**src/rtl/variable_pkg.sv**
```systemverilog
// Shared video timing types, default 800x600@60 (40 MHz) mode values and a
// parameter sanity helper.
package variable_pkg;

  // One axis of a video mode; all values are inclusive positions.
  typedef struct packed {
    logic [15:0] blank_start;
    logic [15:0] sync_start;
    logic [15:0] sync_end;
    logic [15:0] blank_end;
  } timing_t;

  localparam timing_t SVGA_H = '{
    blank_start: 16'd800,
    sync_start:  16'd840,
    sync_end:    16'd967,
    blank_end:   16'd1055
  };

  localparam timing_t SVGA_V = '{
    blank_start: 16'd600,
    sync_start:  16'd601,
    sync_end:    16'd604,
    blank_end:   16'd627
  };

  localparam int unsigned SVGA_CNT_W = 11;

  // True when the axis is ordered correctly and fits in a cnt_w-bit counter.
  function automatic logic timing_ok(int unsigned bs, int unsigned ss,
                                     int unsigned se, int unsigned be,
                                     int unsigned cnt_w);
    return (bs < ss) && (ss <= se) && (se <= be) && ((be >> cnt_w) == 0);
  endfunction

endpackage

```
**src/rtl/vga_timing_gen_if.sv**
```systemverilog
// Pixel-enable in, counters/sync/blank/strobes out.
interface vga_timing_gen_if #(
  parameter int unsigned CNT_W = 11
);
  logic             pix_en;
  logic [CNT_W-1:0] hcount;
  logic [CNT_W-1:0] vcount;
  logic             hsync;
  logic             vsync;
  logic             hblnk;
  logic             vblnk;
  logic             active;
  logic             line_start;
  logic             frame_start;

  modport master (
    input  pix_en,
    output hcount, vcount, hsync, vsync, hblnk, vblnk, active,
           line_start, frame_start
  );

  modport slave (
    output pix_en,
    input  hcount, vcount, hsync, vsync, hblnk, vblnk, active,
           line_start, frame_start
  );
endinterface

```
**src/rtl/vga_timing_gen_wrap_counter.sv**
```systemverilog
// Enabled modulo-(MAX+1) counter with a registered strobe marking the cycle
// in which the count has just wrapped to zero.
module wrap_counter #(
  parameter int unsigned CNT_W = 11,
  parameter int unsigned MAX   = 1055
) (
  input  logic             clk,
  input  logic             rst,
  input  logic             en,
  output logic [CNT_W-1:0] cnt,
  output logic             wrap
);

  localparam logic [CNT_W-1:0] CNT_MAX = CNT_W'(MAX);

  // Count on enable; wrap only on the equality compare, strobe for one cycle.
  always_ff @(posedge clk) begin
    if (rst) begin
      cnt  <= '0;
      wrap <= 1'b0;
    end else begin
      wrap <= en && (cnt == CNT_MAX);
      if (en) begin
        cnt <= (cnt == CNT_MAX) ? '0 : cnt + CNT_W'(1);
      end
    end
  end

endmodule

```
**src/rtl/vga_timing_gen.sv**
```systemverilog
// VGA timing generator: column/line counters with sync, blanking, active
// and line/frame strobes, all registered and aligned with the counts.
module vga_timing_gen
  import variable_pkg::*;
#(
  parameter int unsigned H_BLANK_START = 32'(SVGA_H.blank_start),
  parameter int unsigned H_SYNC_START  = 32'(SVGA_H.sync_start),
  parameter int unsigned H_SYNC_END    = 32'(SVGA_H.sync_end),
  parameter int unsigned H_BLANK_END   = 32'(SVGA_H.blank_end),
  parameter int unsigned V_BLANK_START = 32'(SVGA_V.blank_start),
  parameter int unsigned V_SYNC_START  = 32'(SVGA_V.sync_start),
  parameter int unsigned V_SYNC_END    = 32'(SVGA_V.sync_end),
  parameter int unsigned V_BLANK_END   = 32'(SVGA_V.blank_end),
  parameter logic        HSYNC_POL     = 1'b1,
  parameter logic        VSYNC_POL     = 1'b1,
  parameter int unsigned CNT_W         = SVGA_CNT_W
) (
  input  logic               clk,
  input  logic               rst,
  vga_timing_gen_if.master   vif
);

  // Reject inconsistent timing or an undersized counter at elaboration.
  if (!timing_ok(H_BLANK_START, H_SYNC_START, H_SYNC_END, H_BLANK_END, CNT_W))
  begin : g_bad_h_timing
    $error("vga_timing_gen: invalid horizontal timing parameters");
  end
  if (!timing_ok(V_BLANK_START, V_SYNC_START, V_SYNC_END, V_BLANK_END, CNT_W))
  begin : g_bad_v_timing
    $error("vga_timing_gen: invalid vertical timing parameters");
  end

  localparam logic [CNT_W-1:0] H_BS = CNT_W'(H_BLANK_START);
  localparam logic [CNT_W-1:0] H_SS = CNT_W'(H_SYNC_START);
  localparam logic [CNT_W-1:0] H_SE = CNT_W'(H_SYNC_END);
  localparam logic [CNT_W-1:0] H_BE = CNT_W'(H_BLANK_END);
  localparam logic [CNT_W-1:0] V_BS = CNT_W'(V_BLANK_START);
  localparam logic [CNT_W-1:0] V_SS = CNT_W'(V_SYNC_START);
  localparam logic [CNT_W-1:0] V_SE = CNT_W'(V_SYNC_END);
  localparam logic [CNT_W-1:0] V_BE = CNT_W'(V_BLANK_END);

  logic [CNT_W-1:0] h_cnt;
  logic [CNT_W-1:0] v_cnt;
  logic [CNT_W-1:0] h_nxt;
  logic [CNT_W-1:0] v_nxt;
  logic             h_last;
  logic             v_en;
  logic             h_wrap;
  logic             v_wrap;

  assign h_last = (h_cnt == H_BE);
  assign v_en   = vif.pix_en && h_last;

  wrap_counter #(
    .CNT_W (CNT_W),
    .MAX   (H_BLANK_END)
  ) u_h_cnt (
    .clk  (clk),
    .rst  (rst),
    .en   (vif.pix_en),
    .cnt  (h_cnt),
    .wrap (h_wrap)
  );

  wrap_counter #(
    .CNT_W (CNT_W),
    .MAX   (V_BLANK_END)
  ) u_v_cnt (
    .clk  (clk),
    .rst  (rst),
    .en   (v_en),
    .cnt  (v_cnt),
    .wrap (v_wrap)
  );

  // Next-state counts, so decoded flags land in the same cycle as the counts.
  always_comb begin
    h_nxt = h_cnt;
    v_nxt = v_cnt;
    if (vif.pix_en) begin
      h_nxt = h_last ? '0 : h_cnt + CNT_W'(1);
    end
    if (v_en) begin
      v_nxt = (v_cnt == V_BE) ? '0 : v_cnt + CNT_W'(1);
    end
  end

  // Registered sync/blank/active decode of the next position.
  always_ff @(posedge clk) begin
    if (rst) begin
      vif.hblnk  <= 1'b0;
      vif.vblnk  <= 1'b0;
      vif.active <= 1'b1;
      vif.hsync  <= ~HSYNC_POL;
      vif.vsync  <= ~VSYNC_POL;
    end else begin
      vif.hblnk  <= (h_nxt >= H_BS);
      vif.vblnk  <= (v_nxt >= V_BS);
      vif.active <= (h_nxt < H_BS) && (v_nxt < V_BS);
      vif.hsync  <= ((h_nxt >= H_SS) && (h_nxt <= H_SE)) ? HSYNC_POL : ~HSYNC_POL;
      vif.vsync  <= ((v_nxt >= V_SS) && (v_nxt <= V_SE)) ? VSYNC_POL : ~VSYNC_POL;
    end
  end

  assign vif.hcount      = h_cnt;
  assign vif.vcount      = v_cnt;
  assign vif.line_start  = h_wrap;
  assign vif.frame_start = v_wrap;

endmodule

```
**src/flat_wrapper.sv**
```systemverilog
// flat-port wrapper written by rule: the top's interface ports become plain ports
module vga_timing_gen_flat import variable_pkg::*;
#(
  parameter int unsigned H_BLANK_START = 32'(SVGA_H.blank_start),
  parameter int unsigned H_SYNC_START  = 32'(SVGA_H.sync_start),
  parameter int unsigned H_SYNC_END    = 32'(SVGA_H.sync_end),
  parameter int unsigned H_BLANK_END   = 32'(SVGA_H.blank_end),
  parameter int unsigned V_BLANK_START = 32'(SVGA_V.blank_start),
  parameter int unsigned V_SYNC_START  = 32'(SVGA_V.sync_start),
  parameter int unsigned V_SYNC_END    = 32'(SVGA_V.sync_end),
  parameter int unsigned V_BLANK_END   = 32'(SVGA_V.blank_end),
  parameter logic        HSYNC_POL     = 1'b1,
  parameter logic        VSYNC_POL     = 1'b1,
  parameter int unsigned CNT_W         = SVGA_CNT_W
)
  (clk, rst, vif_pix_en, vif_hcount, vif_vcount, vif_hsync, vif_vsync, vif_hblnk, vif_vblnk, vif_active, vif_line_start, vif_frame_start);
  vga_timing_gen_if #(.CNT_W(CNT_W)) vif_i ();
  input  logic clk;
  input  logic rst;
  input wire logic [$bits(vif_i.pix_en)-1:0] vif_pix_en;
  output wire logic [$bits(vif_i.hcount)-1:0] vif_hcount;
  output wire logic [$bits(vif_i.vcount)-1:0] vif_vcount;
  output wire logic [$bits(vif_i.hsync)-1:0] vif_hsync;
  output wire logic [$bits(vif_i.vsync)-1:0] vif_vsync;
  output wire logic [$bits(vif_i.hblnk)-1:0] vif_hblnk;
  output wire logic [$bits(vif_i.vblnk)-1:0] vif_vblnk;
  output wire logic [$bits(vif_i.active)-1:0] vif_active;
  output wire logic [$bits(vif_i.line_start)-1:0] vif_line_start;
  output wire logic [$bits(vif_i.frame_start)-1:0] vif_frame_start;
  assign vif_i.pix_en = vif_pix_en;
  assign vif_hcount = vif_i.hcount;
  assign vif_vcount = vif_i.vcount;
  assign vif_hsync = vif_i.hsync;
  assign vif_vsync = vif_i.vsync;
  assign vif_hblnk = vif_i.hblnk;
  assign vif_vblnk = vif_i.vblnk;
  assign vif_active = vif_i.active;
  assign vif_line_start = vif_i.line_start;
  assign vif_frame_start = vif_i.frame_start;
  vga_timing_gen #(.H_BLANK_START(H_BLANK_START), .H_SYNC_START(H_SYNC_START), .H_SYNC_END(H_SYNC_END), .H_BLANK_END(H_BLANK_END), .V_BLANK_START(V_BLANK_START), .V_SYNC_START(V_SYNC_START), .V_SYNC_END(V_SYNC_END), .V_BLANK_END(V_BLANK_END), .HSYNC_POL(HSYNC_POL), .VSYNC_POL(VSYNC_POL), .CNT_W(CNT_W)) u_core (.clk(clk), .rst(rst), .vif(vif_i));
endmodule
```
**config.mk**
```make
export PLATFORM = ihp-sg13g2
export DESIGN_NAME = vga_timing_gen_flat
export DESIGN_NICKNAME = d
export VERILOG_FILES = /design/src/rtl/variable_pkg.sv /design/src/rtl/vga_timing_gen_if.sv /design/src/rtl/vga_timing_gen_wrap_counter.sv /design/src/rtl/vga_timing_gen.sv /design/src/flat_wrapper.sv
export SDC_FILE = /design/constraint.sdc
export NUM_CORES = 1
export LEC_CHECK = 0
export BUFFER_PORTS_ARGS = -buffer_cell sg13g2_buf_2
export CORE_AREA = 25 25 106 117
export CTS_CLUSTER_SIZE = 6
export DETAILED_ROUTE_END_ITERATION = 7
export DIE_AREA = 0 0 131 142
export GPL_ROUTABILITY_DRIVEN = 0
export PLACE_DENSITY_LB_ADDON = 0.12
export SLEW_MARGIN = 20
export SYNTH_ARGS = -nofsm -noshare
export SYNTH_HDL_FRONTEND = slang
export SYNTH_HIERARCHICAL = 1
export SYNTH_SLANG_ARGS = --single-unit
```
**constraint.sdc**
```tcl
create_clock -name clk -period 1.9 [get_ports clk]
set_input_delay 0.38 -clock clk [delete_from_list [all_inputs] [get_ports clk]]
set_output_delay 0.38 -clock clk [all_outputs]
set_load 0.02 [all_outputs]
```
* Word level (Yosys, flattened, before mapping) *
Index checks and enable logic that the tools add are counted.
W data, S select, Z words.

word-level totals
  input bits = 3
  latch bits = 0
  register bits after elaboration = 29
  memory bits (read-only) = 0
  bits in writable memories = 0
  output and inout bits = 29
  memories = 0

cells by class
  reduce and logical (&&, ||, !) cells = 5
  $lt $le $gt $ge = 8
  bitwise gates (word level) = 0
  multiplexer cells = 6
  multipliers = 0
  equality and inequality tests = 2
  shift-type cells = 0
  add/sub/neg operators = 2
  div/mod/pow operators = 0

operators by type and width
  kind                     count
  $ge A11 B10 Y1 const B   4
  $mux W11                 4
  $add A11 B1 Y11 const B  2
  $le A11 B10 Y1 const B   2
  $lt A11 B10 Y1 const B   2
  $eq A11 B10 Y1 const B   1
  $eq A11 B11 Y1 const B   1
  $logic_and A1 B1 Y1      5
  $mux W1                  2

* Logic depth before layout (Yosys ltp) *
Gate-level depths: netlist of the first run.

  depth in word-level cells = 6
  depth in mapped cells = 8

* Hierarchy *
The synthesis of the first run kept the hierarchy.

modules (own cells, without submodules)
  module                          area an instance (µm²)  instances  cells an instance
  wrap_counter at u_core.u_v_cnt  1059.6                  1          59
  wrap_counter at u_core.u_h_cnt  1041.5                  1          57
  vga_timing_gen                  1001.5                  1          78

* Worst setup path after synthesis of the first run *
OpenSTA, ideal clock, no wires.

  kind = input port to flip-flop
  start = in vif_pix_en
  end = reg u_core.u_v_cnt.cnt[6]
  stages = 8
  setup slack = 0.401 ns
  data arrival time = 1.380 ns
  library setup time = 0.119 ns
  cells stage by stage = nand4_1 -> or4_1 -> buf_4 -> inv_4 -> nand3_1 -> nor4_2 -> or2_2 -> nor2_1

on the way
  longest elaborated chain between the ends = 2

RTL lines
  what                  line                               RTL
  from (decl)           flat_wrapper.sv:20                 input wire logic [$bits(vif_i.pix_en)-1:0] vif_pix_en;
  $logic_and A1 B1 Y1   vga_timing_gen.sv:52               assign v_en = vif.pix_en && h_last;
  net u_core.v_en       vga_timing_gen.sv:47               logic v_en;
  $mux W11              --
  to (signal assigned)  vga_timing_gen_wrap_counter.sv:24  cnt <= (cnt == CNT_MAX) ? '0 : cnt + CNT_W'(1);
  to (decl)             vga_timing_gen_wrap_counter.sv:10  output logic [CNT_W-1:0] cnt,

The timed path passes the listed nets, and every way through them passes these cells.
A chain may end at the register's enable or synchronous reset.

* Final worst setup path of the first run *
  start = reg u_core.u_h_cnt.cnt[1]
  end = reg u_core/vif.vsync (netlist name)

on the way
  longest elaborated chain between the ends = 6
  elaborated cells between the ends (all ways) = 7

RTL lines
  what                                              line                               RTL
  from (decl)                                       vga_timing_gen_wrap_counter.sv:10
  from (signal assigned)                            vga_timing_gen_wrap_counter.sv:24
  $eq A11 B11 Y1 (*)                                vga_timing_gen.sv:51               assign h_last = (h_cnt == H_BE);
  $logic_and A1 B1 Y1 (*)                           vga_timing_gen.sv:52
  $mux W11 (*)                                      vga_timing_gen.sv:83               if (v_en) begin
  $ge A11 B10 Y1 or $le A11 B10 Y1 (tied branches)  vga_timing_gen.sv:101              vif.vsync <= ((v_nxt >= V_SS) && (v_nxt <= V_SE)) ? VSYNC_POL : ~VSYNC_POL;
  $logic_and A1 B1 Y1 (*)                           vga_timing_gen.sv:101
  $mux W1 (*)                                       vga_timing_gen.sv:101

Every way passes the cells marked *; elsewhere a longest branch is shown, timed or not.

==> flow_summary.json, run 1 <==
{
  "run_status": "complete, no violations",
  "grt_setup_unrepaired": "no",
  "crit-reg2reg-capture": "u_core/vif.vsync",
  "internal_power_mw": 1.01,
  "vdd_ir_drop_max_mv": 3.81,
  "cts_hold_buf": 0,
  "pwr_density_cell_mw_per_mm2": 311,
  "antenna_violating_nets_post_route": 0,
  "grt.total_usage": 0.0469,
  "clock_tree.buffer_depth": 2,
  "rr_worst_depth": 6,
  "die-height_um": 142,
  "start_util": 0.445,
  "worst_setup_path_end": "u_core/vif.vsync",
  "routedWlPerCell_um": 21.7,
  "setup_violations": 0,
  "synth_top_cells_by_count": "29 x sg13g2_dfrbpq_1, 28 x sg13g2_nor2_1, 17 x sg13g2_nor3_1",
  "crit_start": "u_core/u_h_cnt/cnt[1]",
  "tritoncts_num_sinks": 29,
  "achievable-frequency_mhz": 683,
  "yosysWarningCount": 6,
  "number_of_hold_violations_in_the_final_report": 0,
  "gr-total-overflow": 0,
  "post-synth-top-area-fraction": 0.458,
  "ys_dominant_reg_cell": "sg13g2_dfrbpq_1",
  "rows": 23,
  "synthesis_stage_register_bit_count": 29,
  "clk_pin_slew_worst_paths_ns": 0.04,
  "synthMostInstantiatedCell": "sg13g2_dfrbpq_1",
  "yosysUniqueCellTypes": 30,
  "drc": 0,
  "fin_worst_skew_ns": 0.00537,
  "nWellTaps": 0,
  "crit_fanout": 7,
  "startpoint_type": "register",
  "flow.area_growth_from_synthesis_pct": 22.9,
  "yosys.area.top_type": "sg13g2_dfrbpq_1",
  "drt-vias-per-instance": 5.75,
  "clock_power_share": 0.275,
  "setup_total_negative_slack_ns": 0,
  "cts_tree": "built",
  "globalRoute.busiestLayer": "Metal2",
  "final_min_period_over_clock_period": 0.771,
  "power.sequential.fraction": 0.702,
  "grt_first_pass_wirelength_um": 9570,
  "num_vias": 1593,
  "fanout_violations": 0,
  "detailedPlacementHpwl_um": 4620,
  "postSynthCellCount": 194,
  "port_buffers": 31,
  "cap_violations": 0,
  "average_footprint_of_a_synthesized_cell_um2": 16.0,
  "postCtsSetupRepairBufs": 0,
  "final.hold.worst_slack_ns": 0.339,
  "io-pin-count": 32,
  "synth_top_cells_by_area": "sg13g2_dfrbpq_1 46%, sg13g2_xnor2_1 7.5%, sg13g2_nor2_1 6.5%, sg13g2_nor3_1 5.0%, sg13g2_xor2_1 3.7%",
  "crit_path_end_kind": "register",
  "drt_first_pass_iters": 4,
  "synth_area_mm2": 0.00310,
  "cts_resized": 0,
  "report.final.slew_viol_count": 0,
  "cts_buffers": 9,
  "worst_margin_pin_slew_ns": 0.403,
  "p_comb_frac": 0.023,
  "r2r_start": "u_core/u_h_cnt/cnt[1]",
  "synth.yosys.seq_area_share": 0.458,
  "antenna_cells": 0,
  "metal3_capacity_usage_during_global_routing": 0.0658,
  "cts_max_level": 3,
  "layout.filler_cells": 420,
  "fin_crit_ns": 1.46,
  "slew_headroom": 0.839,
  "grt_use_metal4": 0,
  "drt_first_iter_violations": 120,
  "core_area_mm2": 0.00697,
  "grt_start_max_net_pins": 9,
  "first_global_vias": 1497,
  "timing_worst_setup_path_type": "reg -> reg",
  "sw_frac_of_total": 0.146,
  "worstPathRequired_ns": 1.99,
  "root_buffer": "sg13g2_buf_4",
  "timing.hold.worst.class": "in -> reg",
  "reg2reg_setup_slack_ns": 0.44,
  "cellLeakagePower_nw": 207,
  "num-nets-final": 279,
  "p_switching_uw": 173,
  "wirelength_um": 6000,
  "grt_antenna_before_repair": 0,
  "clock_latency_ns": 0.22,
  "dieArea_mm2": 0.0186,
  "die_w_um": 131,
  "grt_use_metal2": 0.130,
  "cp.arrival_ns": 1.55,
  "post_route_cells_drive_above_1_share": 0.170
}
## sequential cells by signal, indices dropped and copies added (netlist names)
register and flops:
u_core/u_v_cnt/wrap 1, u_core/u_h_cnt/cnt 11, u_core/vif.hblnk 1, u_core/vif.vsync 1, u_core/u_h_cnt/wrap 1, u_core/u_v_cnt/cnt 11, u_core/vif.hsync 1, u_core/vif.vblnk 1
u_core/vif.active 1
## cells in the final DEF (no fill, tap or decap)
cell             count
sg13g2_a21o_1        5
sg13g2_nand4_1      10
sg13g2_nand2_1      14
sg13g2_or2_2         2
sg13g2_nor4_2        3
sg13g2_nor3_1       17
sg13g2_buf_1        16
sg13g2_and4_1        4
sg13g2_nand3_1       7
sg13g2_nand2b_1      4
sg13g2_nor2_1       28
sg13g2_or2_1         2
sg13g2_and4_2        1
sg13g2_a221oi_1      1
sg13g2_xnor2_1      16
sg13g2_buf_2        31
sg13g2_o21ai_1       9
sg13g2_inv_1        11
sg13g2_inv_4         1
sg13g2_nor4_1        6
sg13g2_a21oi_1       2
sg13g2_xor2_1        8
sg13g2_and2_1        2
sg13g2_tiehi        29
sg13g2_mux2_1        1
sg13g2_nor2b_1       3
sg13g2_or4_1         3
sg13g2_nand3b_1      1
sg13g2_and3_1        2
sg13g2_buf_4         9
sg13g2_dfrbpq_1     29
## layer usage
metal | vias to the layer above | wire, um
Metal5 | - | 0
Metal2 | 702 | 3320
Metal3 | 47 | 2400
Metal4 | 0 | 277
Metal1 | 844 | -
## through the flow
step / setup WS, ns / power (mW) / area [um2] / cells / utilization
final: 0.436 / 1.19 / 3810 / 277 / 0.547
after global routing: 0.248 / 1.23 / 3810 / 277 / 0.547
after CTS: 0.429 / 1.20 / 3810 / 277 / 0.547
after detailed placement: 0.219 / 0.868 / 3670 / 265 / 0.526
after global placement: 0.225 / 0.867 / 3670 / 265 / 0.526
after floorplan: 0.401 / 0.855 / 3290 / 220 / -
## final cells by class
class / instances / area, um2 / area share
multi-input combinational: 151 / 1580 / 0.415
sequential: 29 / 1420 / 0.373
timing repair buffer: 47 / 397 / 0.104
tie: 29 / 210 / 0.0552
clock buffer: 9 / 131 / 0.0343
inverter: 9 / 54.4 / 0.0143
clock inverter: 3 / 16.3 / 0.00428
## worst max-delay path, cell delays in order, from the launching register on
cell and delay, ns:
sg13g2_dfrbpq_1 0.25, sg13g2_nand4_1 0.19, sg13g2_or4_1 0.28, sg13g2_buf_1 0.15
sg13g2_nor3_1 0.15, sg13g2_mux2_1 0.20, sg13g2_nor3_1 0.11
## logic make-up after synthesis
group,synth area share
other,0.00702
flip-flops,0.458
XOR/XNOR,0.112
AND/OR/NAND/NOR,0.335
buffers and inverters,0.0246
AO/OA/AOI/OAI,0.0573
multiplexers,0.00585
## how the worst min path moves through the flow
stage                                startpoint                     to  cells past startpoint
after floorplan           u_core/u_h_cnt/cnt[8]       u_core/vif.hsync                      2
after global placement    u_core/u_v_cnt/cnt[6]  u_core/u_v_cnt/cnt[6]                      2
after detailed placement  u_core/u_v_cnt/cnt[6]  u_core/u_v_cnt/cnt[6]                      2
after CTS                                   rst    u_core/u_v_cnt/wrap                      2
after global routing                        rst    u_core/u_v_cnt/wrap                      2
final                                       rst    u_core/u_v_cnt/wrap                      2
## power by group through the flow
stage          registers (mW)  logic [mW]  clock network (mW)
2_1_floorplan           0.842      0.0128                   0
3_3_place_gp            0.841      0.0266                   0
3_5_place_dp            0.841      0.0267                   0
4_1_cts                 0.832      0.0269               0.339
5_1_grt                 0.832      0.0312               0.368
6_report                0.832      0.0270               0.326
Power figures use the tool's default switching activity.
==> inputs of run 2 (changes only) <==
==> constraint.sdc (replaced) <==
create_clock -name clk -period 1.3 [get_ports clk]
set_input_delay 0.26 -clock clk [delete_from_list [all_inputs] [get_ports clk]]
set_output_delay 0.26 -clock clk [all_outputs]
set_load 0.02 [all_outputs]
==> flow_summary.json, run 2 (synthesis gave the netlist of run 1 again) <==
{
  "clock_latency_ns": 0.23,
  "routedWlPerCell_um": 20.0,
  "io-pin-count": 32,
  "metal3_wire_len_um": 2420,
  "cts_tree": "built",
  "clock_tree.buffer_depth": 2,
  "setup_total_negative_slack_ns": 0,
  "start_util": 0.445,
  "wirelength_um": 6150,
  "core_area_mm2": 0.00697,
  "mostFrequentLayoutCells": "42 x sg13g2_buf_1, 31 x sg13g2_buf_2, 29 x sg13g2_tiehi, 25 x sg13g2_nor2_1, 23 x sg13g2_dfrbpq_1",
  "drt_first_pass_iters": 4,
  "grt_first_pass_wirelength_um": 9750,
  "detailroute.wirelength.metal4_um": 226,
  "cts_max_level": 3,
  "final_min_period_over_clock_period": 0.988,
  "post_route_cell_area_mm2": 0.00413,
  "crit_path_end_kind": "register",
  "pwr_density_cell_mw_per_mm2": 433,
  "run_status": "complete, no violations",
  "fin_crit_ns": 1.28,
  "nWellTaps": 0,
  "grt_antenna_before_repair": 0,
  "grt.total_usage": 0.0476,
  "drt-vias-per-instance": 5.29,
  "fanout_violations": 0,
  "timing_worst_setup_path_type": "reg -> reg",
  "die-height_um": 142,
  "drc": 0,
  "post_route_cells_drive_above_1_share": 0.212,
  "clk_pin_slew_worst_paths_ns": 0.04,
  "report.final.slew_viol_count": 0,
  "antenna_cells": 0,
  "timing.hold.worst.class": "in -> reg",
  "vdd_ir_drop_max_mv": 3.71,
  "detailedPlacementHpwl_um": 4770,
  "cts_buffers": 9,
  "fin_worst_skew_ns": 0.00711,
  "cap_violations": 0,
  "grt_start_max_net_pins": 9,
  "worstPathRequired_ns": 1.41,
  "max_layer_used": "Metal5",
  "first_global_vias": 1556,
  "largestRegisters": "u_core/u_h_cnt/cnt: 11 flops, u_core/u_v_cnt/cnt: 11 flops",
  "crit_fanout": 5,
  "port_buffers": 31,
  "antenna_violating_nets_post_route": 0,
  "startpoint_type": "register",
  "num-nets-final": 305,
  "cp.arrival_ns": 1.39,
  "dieArea_mm2": 0.0186,
  "final_common_cell": "sg13g2_buf_1",
  "drt_first_iter_violations": 80,
  "die_w_um": 131,
  "root_buffer": "sg13g2_buf_4",
  "wirelength_metal2_um": 3500,
  "cellLeakagePower_nw": 188,
  "slew_headroom": 0.833,
  "number_of_hold_violations_in_the_final_report": 0,
  "num_vias": 1623,
  "grt_setup_unrepaired": "yes",
  "achievable-frequency_mhz": 778,
  "setup_violations": 0,
  "worst_margin_pin_slew_ns": 0.419,
  "placement.cell_area_mm2": 0.00387,
  "tritoncts_num_sinks": 29,
  "flow.area_growth_from_synthesis_pct": 33.2,
  "gr-total-overflow": 0,
  "rows": 23
}
[run 2: critical path, stage by stage (launching register included)]
cell	delay, ns
sg13g2_dfrbpq_2	0.18
sg13g2_or4_1	0.22
sg13g2_or4_1	0.21
sg13g2_inv_4	0.04
sg13g2_nand3_1	0.07
sg13g2_buf_4	0.11
sg13g2_nor4_2	0.13
sg13g2_or2_2	0.15
sg13g2_nor2_2	0.04
[run 2: through the flow]
stage	cells	worst slack, ns	hold slack (ns)	power (mW)	util
global placement	289	-0.129	0.349	1.27	0.555
detailed placement	289	-0.147	0.343	1.27	0.555
floorplan	220	-0.0680	0.313	1.25	-
CTS	305	-0.00687	0.208	1.80	0.580
finish	307	0.0155	0.216	1.79	0.593
global route	307	-0.0875	0.212	1.85	0.593
[run 2: layer usage]
| layer | up-vias | GRT usage |
|---|---|---|
| Metal1 | 901 | - |
| Metal2 | 678 | 0.134 |
| Metal3 | 42 | 0.0655 |
| Metal4 | 2 | 0 |
| Metal5 | - | 0 |
[run 2: path summary, 6_finish.rpt]
path | startpoint | to | slack, ns | cells after the start
worst max-delay path | u_core/u_h_cnt/cnt[5] | u_core/u_v_cnt/cnt[6] | 0.02 | 8
worst min-delay path | rst | u_core/u_v_cnt/cnt[8] | 0.22 | 2
worst max register to register | u_core/u_h_cnt/cnt[5] | u_core/u_v_cnt/cnt[6] | 0.02 | 8
worst min register to register | u_core/u_v_cnt/cnt[1] | u_core/u_v_cnt/cnt[1] | 0.35 | 2
[run 2: area by class of cell]
class,count,area [um2]
tie,29,210
multi-input combinational,151,1630
sequential,29,1430
clock inverter,3,16.3
inverter,9,54.4
timing repair buffer,73,624
fill,417,2840
clock buffer,13,160
[run 2: report_power, final]
part	total (mW)	internal, mW	switching, mW
registers	1.21	1.21	0.00146
logic	0.0496	0.0139	0.0356
clock network	0.526	0.294	0.232
[run 2: repair_timing]
action	in CTS	in global routing
setup buffers	0	2
pin swaps	0	2
hold buffers	0	0
setup endpoints to repair	2	12
gates resized for setup	1	11
gates cloned	0	0
